[src/rtl/mem_bus_master.sv]
// mem_bus_master: single-request load/store initiator driving a synchronous RAM port.
// Latency: accept-to-resp_valid is 2 cycles (store), 2+READ_WAIT (load), 1 (out-of-range).
// Backpressure: req_ready only in IDLE; requests offered while busy are ignored, never queued.
//
// Ports:
//   clock, reset            - single clock, synchronous active-high reset
//   req_valid/req_ready     - request handshake; req_we, req_addr (MAR), req_wdata (MDR)
//   resp_valid/resp_err     - one-cycle completion pulse, error = address out of range
//   resp_rdata              - last successful load data, held between loads
//   busy                    - inverse of req_ready
//   mem_address/mem_read/mem_write/mem_data_out/mem_data_in - RAM port
module mem_bus_master #(
    parameter int ADDR_W    = 9,
    parameter int DATA_W    = 32,
    parameter int READ_WAIT = 1
) (
    input  logic              clock,
    input  logic              reset,
    input  logic              req_valid,
    output logic              req_ready,
    input  logic              req_we,
    input  logic [31:0]       req_addr,
    input  logic [DATA_W-1:0] req_wdata,
    output logic              resp_valid,
    output logic              resp_err,
    output logic [DATA_W-1:0] resp_rdata,
    output logic              busy,
    output logic [ADDR_W-1:0] mem_address,
    output logic              mem_read,
    output logic              mem_write,
    output logic [DATA_W-1:0] mem_data_out,
    input  logic [DATA_W-1:0] mem_data_in
);

    localparam logic [1:0] S_IDLE  = 2'd0;
    localparam logic [1:0] S_ISSUE = 2'd1;
    localparam logic [1:0] S_WAIT  = 2'd2;
    localparam logic [1:0] S_RESP  = 2'd3;

    logic [1:0]        r_state;
    logic              r_we;
    logic              r_err;
    logic [ADDR_W-1:0] r_addr;
    logic [DATA_W-1:0] r_wdata;
    logic [DATA_W-1:0] r_rdata;
    logic [2:0]        r_cnt;

    logic w_accept;
    logic w_out_of_range;
    logic w_issue;
    logic w_wait;

    assign w_accept       = req_valid && (r_state == S_IDLE);
    assign w_out_of_range = |req_addr[31:ADDR_W];
    assign w_issue        = (r_state == S_ISSUE);
    assign w_wait         = (r_state == S_WAIT);

    always_ff @(posedge clock) begin
        if (reset) begin
            r_state <= S_IDLE;
            r_we    <= 1'b0;
            r_err   <= 1'b0;
            r_addr  <= '0;
            r_wdata <= '0;
            r_rdata <= '0;
            r_cnt   <= 3'd0;
        end else begin
            case (r_state)
                S_IDLE: begin
                    if (w_accept) begin
                        r_we    <= req_we;
                        r_wdata <= req_wdata;
                        if (w_out_of_range) begin
                            // No RAM access: the address register keeps the last
                            // driven value so mem_address does not glitch.
                            r_err   <= 1'b1;
                            r_state <= S_RESP;
                        end else begin
                            r_addr  <= req_addr[ADDR_W-1:0];
                            r_state <= S_ISSUE;
                        end
                    end
                end
                S_ISSUE: begin
                    if (r_we) begin
                        r_state <= S_RESP;
                    end else begin
                        r_cnt   <= 3'(READ_WAIT - 1);
                        r_state <= S_WAIT;
                    end
                end
                S_WAIT: begin
                    if (r_cnt == 3'd0) begin
                        r_rdata <= mem_data_in;
                        r_state <= S_RESP;
                    end else begin
                        r_cnt <= r_cnt - 3'd1;
                    end
                end
                S_RESP: begin
                    r_err   <= 1'b0;
                    r_state <= S_IDLE;
                end
                default: r_state <= S_IDLE;
            endcase
        end
    end

    assign req_ready  = (r_state == S_IDLE);
    assign busy       = !req_ready;
    assign resp_valid = (r_state == S_RESP);
    assign resp_err   = (r_state == S_RESP) && r_err;
    assign resp_rdata = r_rdata;

    // RAM strobes are gated by reset so a store whose ISSUE cycle
    // coincides with a reset edge never commits.
    assign mem_address  = r_addr;
    assign mem_write    = !reset && w_issue && r_we;
    assign mem_read     = !reset && ((w_issue && !r_we) || w_wait);
    assign mem_data_out = (!reset && w_issue && r_we) ? r_wdata : '0;

endmodule

[config.mk]
export PLATFORM = asap7
export DESIGN_NAME = mem_bus_master
export DESIGN_NICKNAME = d
export VERILOG_FILES = /design/src/rtl/mem_bus_master.sv
export SDC_FILE = /design/constraint.sdc
export NUM_CORES = 1
export LEC_CHECK = 0
export BUFFER_PORTS_ARGS = -buffer_cell BUFx2_ASAP7_75t_R
export CAP_MARGIN = 25
export CORE_ASPECT_RATIO = 0.6
export CORE_MARGIN = 1
export CORE_UTILIZATION = 49
export CORNER = TC
export DETAILED_ROUTE_END_ITERATION = 16
export GPL_ROUTABILITY_DRIVEN = 1
export MAX_ROUTING_LAYER = M5
export PLACE_DENSITY = 0.78
export SLEW_MARGIN = 20
export SYNTH_ARGS = -nofsm -noshare
export SYNTH_HDL_FRONTEND = slang
export SYNTH_SLANG_ARGS = --single-unit
[constraint.sdc]
# times in ps, capacitances in fF
create_clock -name clock -period 336 [get_ports clock]
set_clock_uncertainty 15 [all_clocks]
set_input_delay 50.4 -clock clock [delete_from_list [all_inputs] [get_ports clock]]
set_output_delay 50.4 -clock clock [all_outputs]
set_load 2 [all_outputs]
==> flow_metrics.py, run 1 <==
metrics = {
    "synth": {
        "syn-num-nets": 500,
        "ys_types": 25,
        "synth_warnings": 1,
        "ys_seq_elements": 80,
        "synth_cells": 400,
        "syn_area_um2": 52.37,
        "syn_area_per_cell_um2": 0.1309,
        "ys_seq_area_share_pct": 44.54,
    },
    "drt": {
        "antenna_left": 0,
        "via_per_inst": 6.324,
        "wirelength_um": 1305,
        "first_pass_iters": 4,
        "drtIter0Drc": 120,
        "vias": 4522,
        "wl_m4_um": 147,
        "wl_m3_um": 574,
        "wl_m2_um": 496,
        "wl_per_cell_um": 1.825,
        "drc": 0,
    },
    "worst_setup_path": {
        "cp.arrival_ps": 276,
        "cp_cell_sequence": "INVx2, OR4x2, BUFx16f, NOR2x1, BUFx3",
        "worst_setup_path_start_kind": "flip-flop",
        "rrSetupSlack_ps": 42,
        "cpMaxStageDelayCell": "OR4x2",
        "r2r_end": "r_wdata[14]$_SDFFE_PP0P_",
        "reg2reg_depth": 8,
        "end_kind": "primary output",
        "worstReg2RegStart": "r_state[0]$_SDFFE_PP0P_",
        "required_ps": 271,
        "critPathMaxFanout": 5,
        "critPathKind": "flip-flop to primary output",
        "critical-path-max-stage-delay_ps": 66,
    },
    "die": {
        "ios": 179,
        "initial_utilization_pct": 50.35,
        "die-area_um2": 153.6,
        "die_height_um": 10.01,
        "design.core.area_um2": 104.0,
        "num_rows": 29,
        "die_w_um": 15.35,
    },
    "pwr": {
        "p_seq_share_pct": 45.2,
        "p_int_mw": 0.5632,
        "p_leak_nw": 72.85,
        "switching_power_mw": 0.2272,
        "power_density_nw_per_um2": 10510,
        "p_sw_share_pct": 28.74,
        "combPwrFrac_pct": 24.8,
        "ir_drop_mv": 4.360,
        "p_clk_share_pct": 30.0,
    },
    "sta": {
        "period_share_pct": 101.6,
        "timing.final.ws_setup_ps": -5.234,
        "setup_viol": 30,
        "max-slew-margin-rel_pct": 64.64,
        "slew_violations": 0,
        "period_needed_ps": 341.2,
        "grt_setup_unrepaired": "true",
        "tightestPinTransition_ps": 113.1,
        "hold_violations": 0,
        "fmax_mhz": 2931,
    },
    "placed_design": {
        "hpwl_um": 865.4,
        "port_buffers": 178,
        "place_ws_ps": 41.64,
        "gp_congestion": 0.6096,
        "dp.cells": 613,
    },
    "hold_path": {
        "whs_path_depth": 5,
        "hp-start": "req_addr[7]",
        "hold_path_class": "input port to flip-flop",
        "holdPathEnd": "mem_address[7]$_SDFFE_PP0P_",
    },
    "layout": {
        "drive_above_1_share_pct": 58.30,
        "fin_cells": 715,
        "diodes": 0,
        "syn2layout_area_growth_pct": 43.68,
        "final_nets": 752,
        "multi_input_area_um2": 23.55,
        "layout.area.seq_um2": 23.34,
        "num-fill-cells": 504,
    },
    "clocking": {
        "clk_latency_ps": 65,
        "numCtsBuffers": 9,
        "cts.reportedPaths.clkPinSlew_ps": 28,
        "cts_buffer_depth": 2,
        "cts.sinks": 80,
        "cts-root-buf": "BUFx4",
        "h-tree-depth": 3,
        "cts_tree": "built",
    },
    "global_route": {
        "grt_max_degree": 66,
        "grtUsageTotal_pct": 13.01,
        "overflow": 0,
        "grt_first_pass_wirelength_um": 1991,
        "grt_pass1_vias": 4450,
    },
    "flow_run": {
        "max-cap-violations": 0,
    },
    "run_status": {
        "violations": "negative setup slack",
        "outcome": "complete, but fails checks",
    },
}
metrics by stage:
step	power, mW	hold slack (ps)	TNS [ps]	cell area, um2	utilization [%]
finish	0.7905	13.75	-82.04	75.25	72.34
detailed placement	0.5388	48.36	0	64.60	62.11
CTS	0.7856	0.01529	0	72.64	69.83
global placement	0.5361	47.80	0	64.60	62.11
floorplan	0.5009	43.72	0	52.37	-
global route	0.8121	10.65	-370.2	75.25	72.34
worst max-delay path: cells and delay by family (launching register included):
family / cells / cell delay, ps
buffers and inverters: 3 / 68
and+or+nand+nor: 2 / 79
DFF: 1 / 61
sequential cells by signal (all words and copies together) (netlist names):
signal / count
r_err: 1
r_cnt: 3
mem_address: 9
r_we: 1
resp_rdata: 32
r_state: 2
r_wdata: 32
layout by cell type (no fill, tap or decap), types with 4 or more instances in the layout:
master,netlist,final
AOI21x1,4,4
BUFx2,11,223
BUFx3,8,35
BUFx4,0,9
BUFx6f,4,12
DFFHQNx1,80,79
INVx1,57,56
NAND2x1,67,67
NOR2x1,34,27
NOR2x2,1,8
OA211x2,65,65
OAI21x1,11,11
OR2x2,10,10
OR3x1,6,6
OR4x1,19,18
cell families after synthesis:
logic type             share of synthesized area [%]
AOI/OAI and AO/OA                              18.76
buffers and inverters                          11.33
DFF                                            44.54
and+or+nand+nor                                25.36
layer usage:
metal | part of all wire [%] | GRT usage, % | vias up
M4 | 11 | 4.535 | 113
M6 | 0 | - | 0
M3 | 44 | 18.02 | 333
M1 | - | - | 1820
M7 | 0 | - | -
M5 | 6.6 | 4.282 | 0
M2 | 38 | 22.53 | 2256
layout make-up:
type,instances,share of cell area (%)
repair buffers,272,28.70
clock inverters,4,0.5813
inverters,59,3.507
well taps,58,2.248
multi-input cells,230,31.29
clock buffers,12,2.655
flip-flops and latches,80,31.02
what timing repair did:
action                                  in CTS  in global routing
setup buffers                                3                  5
gates resized for setup                      4                 56
endpoints found under the hold margin       72                  2
endpoints found under the setup margin      34                 33
hold buffers                                72                  2
pin swaps                                    0                  1
cloned                                       0                  4
how the worst max path moves through the flow:
stage | start | endpoint | slack (ps) | cells after the start
final | r_state[1]$_SDFFE_PP0P_ | mem_data_out[20] | -5 | 5
after global routing | r_state[1]$_SDFFE_PP0P_ | mem_data_out[20] | -15 | 5
after CTS | r_state[1]$_SDFFE_PP0P_ | mem_data_out[18] | 3 | 5
after detailed placement | r_state[0]$_SDFFE_PP0P_ | r_state[1]$_SDFFE_PP0P_ | 42 | 5
after global placement | r_state[0]$_SDFFE_PP0P_ | r_state[1]$_SDFFE_PP0P_ | 46 | 5
after floorplan | r_state[1]$_SDFFE_PP0P_ | mem_data_out[10] | 64 | 6
power groups by stage:
stage	combinational (mW)	sequential, mW	clock [mW]
global placement	0.167	0.369	0
finish	0.196	0.358	0.237
floorplan	0.136	0.365	0
global route	0.205	0.359	0.247
detailed placement	0.170	0.369	0
CTS	0.189	0.356	0.241
cell usage after synthesis:
master / count / area [um2]
BUFx2: 11 / 0.8019
OR4x1: 19 / 1.939
BUFx6f: 4 / 0.5832
OR5x1: 2 / 0.2333
INVx2: 1 / 0.05832
AOI21x1: 4 / 0.4666
OR2x2: 10 / 0.8748
INVx1: 57 / 2.493
BUFx3: 8 / 0.6998
NOR2x2: 1 / 0.1458
OA31x2: 1 / 0.2187
AO21x1: 2 / 0.1750
AND2x2: 2 / 0.1750
OA211x2: 65 / 7.582
OA21x2: 1 / 0.1021
INVx3: 1 / 0.07290
BUFx4f: 6 / 0.6998
NAND2x2: 2 / 0.2916
BUFx12f: 2 / 0.5249
NOR2x1: 34 / 2.974
DFFHQNx1: 80 / 23.33
AND3x1: 3 / 0.2624
OAI21x1: 11 / 1.283
OR3x1: 6 / 0.5249
NAND2x1: 67 / 5.861
(Power assumes the default switching activity.)
==> run 2, diff against run 1 <==
--- a/config.mk
+++ b/config.mk
@@ -8,7 +8,7 @@
 export BUFFER_PORTS_ARGS = -buffer_cell BUFx2_ASAP7_75t_R
 export CAP_MARGIN = 25
 export CORE_ASPECT_RATIO = 0.6
-export CORE_MARGIN = 1
+export CORE_MARGIN = 3
 export CORE_UTILIZATION = 49
 export CORNER = TC
 export DETAILED_ROUTE_END_ITERATION = 16
==> run 2 against run 1 <==
  * Register-to-register slack worse by 11 ps
  * Via count is 0.97% lower
  * Highest routed layer unchanged
  * Clock power grew 8%
  * Sequential cell count unchanged
  * The flow still finishes with violations (negative setup slack)
  * Die area is 76% higher
  * Final cell count fell by 0.84%
  * Sequential power hardly changed
  * Critical path type unchanged
  * First-iteration DRC count decreased by 21%
  * Maximum frequency down 0.39%
==> flow_metrics.py, run 2 (synthesized netlist as in run 1, its figures left out) <==
metrics = {
    "run_status": {
        "outcome": "complete, but fails checks",
        "violations": "negative setup slack",
    },
    "worst_setup_path": {
        "cpMaxStageDelayCell": "DFFHQNx1",
        "cp_cell_sequence": "INVx2, OR4x2, BUFx4f, NOR2x1, BUFx2",
        "critPathKind": "flip-flop to primary output",
        "reg2reg_depth": 7,
        "critical-path-max-stage-delay_ps": 61,
        "rrSetupSlack_ps": 31,
        "worst_setup_path_start_kind": "flip-flop",
        "r2r_end": "resp_rdata[31]$_SDFFE_PP0P_",
        "worstReg2RegStart": "r_state[1]$_SDFFE_PP0P_",
        "cp.arrival_ps": 277,
        "critPathMaxFanout": 8,
        "end_kind": "primary output",
        "required_ps": 271,
    },
    "die": {
        "die_height_um": 14.01,
        "die_w_um": 19.35,
        "ios": 179,
        "design.core.area_um2": 100.4,
        "initial_utilization_pct": 52.15,
        "num_rows": 28,
        "die-area_um2": 271.0,
    },
    "clocking": {
        "cts-root-buf": "BUFx4",
        "cts_buffer_depth": 2,
        "cts.sinks": 80,
        "cts_tree": "built",
        "numCtsBuffers": 9,
        "cts.reportedPaths.clkPinSlew_ps": 25,
        "clk_latency_ps": 63,
        "h-tree-depth": 3,
    },
    "drt": {
        "wl_m4_um": 256,
        "drtIter0Drc": 95,
        "vias": 4478,
        "drc": 0,
        "first_pass_iters": 4,
        "antenna_left": 0,
        "wl_m3_um": 668,
        "via_per_inst": 6.316,
        "wl_per_cell_um": 2.307,
        "wl_m2_um": 559,
        "wirelength_um": 1636,
    },
    "pwr": {
        "power_density_nw_per_um2": 10920,
        "ir_drop_mv": 3.798,
        "p_leak_nw": 68.45,
    },
    "sta": {
        "grt_setup_unrepaired": "true",
        "setup_viol": 33,
        "tightestPinTransition_ps": 95.35,
        "fin_tns_setup_ps": -70.68,
        "period_needed_ps": 342.6,
        "max-slew-margin-rel_pct": 70.20,
        "hold_violations": 0,
        "period_share_pct": 102.0,
        "fmax_mhz": 2919,
        "slew_violations": 0,
        "timing.final.ws_setup_ps": -6.558,
    },
    "hold_path": {
        "hold_path_class": "input port to flip-flop",
        "whs_path_depth": 5,
        "holdPathEnd": "mem_address[8]$_SDFFE_PP0P_",
        "hp-start": "req_addr[8]",
    },
    "layout": {
        "final_cell_mix": "BUFx2 (254), DFFHQNx1 (79), NAND2x1 (67)",
        "final_nets": 748,
        "diodes": 0,
        "syn2layout_area_growth_pct": 41.43,
        "final_common_cell": "BUFx2",
        "drive_above_1_share_pct": 58.19,
        "fin_area_um2": 74.07,
    },
    "placed_design": {
        "gp_congestion": 0.5838,
        "hpwl_um": 1236,
        "port_buffers": 178,
        "dpl-instance-area_um2": 64.84,
    },
    "global_route": {
        "overflow": 0,
        "grt_max_degree": 61,
        "grtUsageTotal_pct": 9.125,
        "grt_first_pass_wirelength_um": 2381,
        "grt_pass1_vias": 4258,
    },
    "flow_run": {
        "max-cap-violations": 0,
    },
}
==> run 2: cell count changes in the layout (fill, tap and decap cells not counted), sizes merged <==
cell,before,now
BUF,284,283
INV,63,60
==> run 2: per-layer routing <==
| metal | share of wire, % | GRT usage, % |
|---|---|---|
| M7 | 0 | - |
| M6 | 0 | - |
| M5 | 9.3 | 3.601 |
| M4 | 16 | 5.359 |
| M3 | 41 | 12.40 |
| M2 | 34 | 13.38 |
==> run 2: worst max-delay path by stage <==
stage / from / end / slack (ps)
after floorplan: r_state[1]$_SDFFE_PP0P_ / mem_data_out[10] / 64
after global placement: r_state[1]$_SDFFE_PP0P_ / mem_data_out[13] / 52
after detailed placement: r_state[1]$_SDFFE_PP0P_ / mem_data_out[16] / 49
after CTS: r_state[1]$_SDFFE_PP0P_ / mem_data_out[16] / 0.3
after global routing: r_state[1]$_SDFFE_PP0P_ / mem_data_out[25] / -15
final: r_state[1]$_SDFFE_PP0P_ / mem_data_out[25] / -7
==> run 2: through the flow <==
stage	hold slack [ps]	power (mW)	utilization, %	setup slack (ps)	cells
finish	15.24	0.8089	73.75	-6.558	709
global route	12.84	0.8325	73.75	-15.05	709
CTS	0.06097	0.8085	72.47	0.2898	700
detailed placement	47.10	0.5434	64.56	49.04	613
global placement	47.64	0.5414	64.56	51.67	613
floorplan	43.72	0.5009	-	63.71	400
==> run 2: critical path: cells and delay by family (launching register included) <==
kind,cells,cell delay [ps]
flops,1,61
buf+inv,3,76
simple gates,2,73
==> run 2: power breakdown <==
part           switching, mW  internal, mW
combinational         0.0921         0.103
sequential            0.0265         0.331
clock                 0.0997         0.156
==> run 2: cell type report <==
type                       instances  area (um2)
clock buffer                      15       2.581
clock inverter                     1     0.07290
fill                             508       26.36
inverter                          59       2.654
multi-input combinational        230       23.55
sequential                        80       23.34
tap                               56       1.633
timing repair buffer             268       20.24
==> run 2: timing repair <==
action                     CTS  global route
setup buffers                3             1
hold buffers                68             6
setup endpoints to repair   34            34
pin swaps                    0             1
cloned                       0             2
hold endpoints to repair    68             6
gates resized for setup      3            16
==> run 3, diff against run 2 <==
--- a/config.mk
+++ b/config.mk
@@ -14,7 +14,7 @@
 export DETAILED_ROUTE_END_ITERATION = 16
 export GPL_ROUTABILITY_DRIVEN = 1
 export MAX_ROUTING_LAYER = M5
-export PLACE_DENSITY = 0.78
+export PLACE_DENSITY = 0.92
 export SLEW_MARGIN = 20
 export SYNTH_ARGS = -nofsm -noshare
 export SYNTH_HDL_FRONTEND = slang
==> run 3 against run 2 <==
  * The flow now finishes without violations
  * Die area unchanged
  * Wire length increased by 1.5%
  * Critical path depth unchanged
  * Non-clock buffer count decreased by 6
  * Critical path type unchanged
  * Combinational power about the same
  * Global-route usage decreased by 0.25 points
  * Sequential power about the same
  * Count of clock-buffer cells in the layout decreased by 2
  * Clock power decreased by 32%
  * Utilization decreased by 1.6 points
  * Register-to-register slack improved by 27 ps
==> flow_metrics.py, run 3 (synthesized netlist as in run 1, its figures left out) <==
metrics = {
    "hold_path": {
        "hold_path_class": "input port to flip-flop",
    },
    "layout": {
        "syn2layout_area_growth_pct": 38.31,
        "drive_above_1_share_pct": 56.35,
        "final_cell_mix": "BUFx2 (232), DFFHQNx1 (79), NAND2x1 (67)",
        "multi_input_area_um2": 23.17,
        "fin_cells": 702,
        "layout.area.seq_um2": 23.34,
        "num-fill-cells": 484,
        "final_common_cell": "BUFx2",
        "final_nets": 742,
        "fin_area_um2": 72.43,
        "diodes": 0,
    },
    "drt": {
        "wl_per_cell_um": 2.366,
        "via_per_inst": 6.422,
        "antenna_left": 0,
        "wl_m2_um": 515,
        "drc": 0,
        "wl_m3_um": 728,
        "first_pass_iters": 4,
        "vias": 4508,
        "wl_m4_um": 249,
        "wirelength_um": 1661,
        "drtIter0Drc": 100,
    },
    "pwr": {
        "ir_drop_mv": 3.173,
        "p_total_mw": 0.7238,
        "power_density_nw_per_um2": 9993,
        "p_leak_nw": 66.85,
    },
    "sta": {
        "fmax_mhz": 3020,
        "grt_setup_unrepaired": "true",
        "slew_violations": 0,
        "setup_viol": 0,
        "period_share_pct": 98.56,
        "tightestPinTransition_ps": 112.5,
        "max-slew-margin-rel_pct": 64.86,
        "hold_violations": 0,
        "period_needed_ps": 331.2,
    },
    "placed_design": {
        "dp.cells": 613,
        "port_buffers": 178,
        "gp_congestion": 0.5755,
        "dpl-instance-area_um2": 64.84,
        "hpwl_um": 1277,
    },
    "worst_setup_path": {
        "critPathKind": "flip-flop to primary output",
        "path_buf_inv": 3,
        "required_ps": 271,
        "critPathTopFamily": "buffers and inverters",
        "cp_cell_sequence": "INVx2, OR4x1, BUFx10, NOR2x1, BUFx3",
        "cp.arrival_ps": 266,
        "worst_setup_path_start_kind": "flip-flop",
        "critPathMaxFanout": 17,
        "end_kind": "primary output",
        "cpMaxStageDelayCell": "DFFHQNx1",
        "critical-path-max-stage-delay_ps": 60,
    },
    "clocking": {
        "cts-root-buf": "BUFx4",
        "cts_tree": "built",
        "numCtsBuffers": 9,
        "cts.reportedPaths.clkPinSlew_ps": 23,
        "clk_latency_ps": 63,
        "h-tree-depth": 3,
        "cts_buffer_depth": 2,
        "cts.sinks": 80,
    },
    "die": {
        "die_w_um": 19.35,
        "design.core.area_um2": 100.4,
        "die-area_um2": 271.0,
        "initial_utilization_pct": 52.15,
        "ios": 179,
        "die_height_um": 14.01,
        "num_rows": 28,
    },
    "global_route": {
        "grt_max_degree": 66,
        "grt_pass1_vias": 4145,
        "grtUsageTotal_pct": 8.879,
        "overflow": 0,
        "grt_first_pass_wirelength_um": 2316,
    },
    "run_status": {
        "outcome": "completed",
    },
    "flow_run": {
        "max-cap-violations": 0,
    },
}
==> run 3: worst paths after layout <==
| check | depth (start not counted) | slack [ps] | endpoint | start |
|---|---|---|---|---|
| setup / recovery | 5 | 5 | mem_data_out[13] | r_state[1]$_SDFFE_PP0P_ |
| hold / removal | 2 | 3 | r_wdata[0]$_SDFFE_PP0P_ | req_wdata[0] |
| setup reg to reg | 6 | 58 | resp_rdata[2]$_SDFFE_PP0P_ | r_state[0]$_SDFFE_PP0P_ |
| hold reg to reg | 1 | 44 | r_state[0]$_SDFFE_PP0P_ | r_we$_SDFFE_PP0P_ |
==> run 3: layout make-up <==
| type | instances | share of cell area (%) |
|---|---|---|
| Multi-Input combinational cell | 230 | 31.98 |
| Sequential cell | 80 | 32.23 |
| Tap cell | 56 | 2.254 |
| Inverter | 59 | 3.643 |
| Timing Repair Buffer | 262 | 27.66 |
| Clock buffer | 13 | 2.033 |
| Clock inverter | 2 | 0.2013 |
==> run 3: power by group <==
group / leakage (nW) / switching (mW) / total [mW] / internal, mW
clock: 1.98 / 0.0919 / 0.173 / 0.0812
combinational: 46.9 / 0.0916 / 0.194 / 0.102
sequential: 18.0 / 0.0258 / 0.357 / 0.331
==> run 3: routing by layer <==
metal,global-route usage [%],share of wire [%]
M6,-,0
M5,3.348,10
M3,12.88,44
M4,5.533,15
M2,11.94,31
M7,-,0
==> run 3: timing repair <==
action                                  CTS  global route
hold buffers                             23            48
setup buffers                             2             0
cloned                                    0             1
endpoints found under the hold margin    23            48
endpoints found under the setup margin   34            33
resized for setup                         3            24
==> run 3: worst reg2reg max path, stage delays in order, from the launching register on <==
cell and delay (ps):
DFFHQNx2 65, BUFx6f 21, INVx2 11, OR4x1 41
BUFx6f 41, NAND2x1 43, OA211x2 30
==> run 3: metrics by stage <==
stage | hold WS, ps | utilization, % | worst slack [ps] | TNS, ps
2_1_floorplan | 43.72 | - | 63.71 | 0
5_1_grt | -0.02699 | 72.13 | -6.593 | -67.77
3_5_place_dp | 48.84 | 64.56 | 37.93 | 0
4_1_cts | 0.05072 | 68.15 | 1.010 | 0
3_3_place_gp | 47.64 | 64.56 | 46.56 | 0
6_report | 3.285 | 72.13 | 4.849 | 0
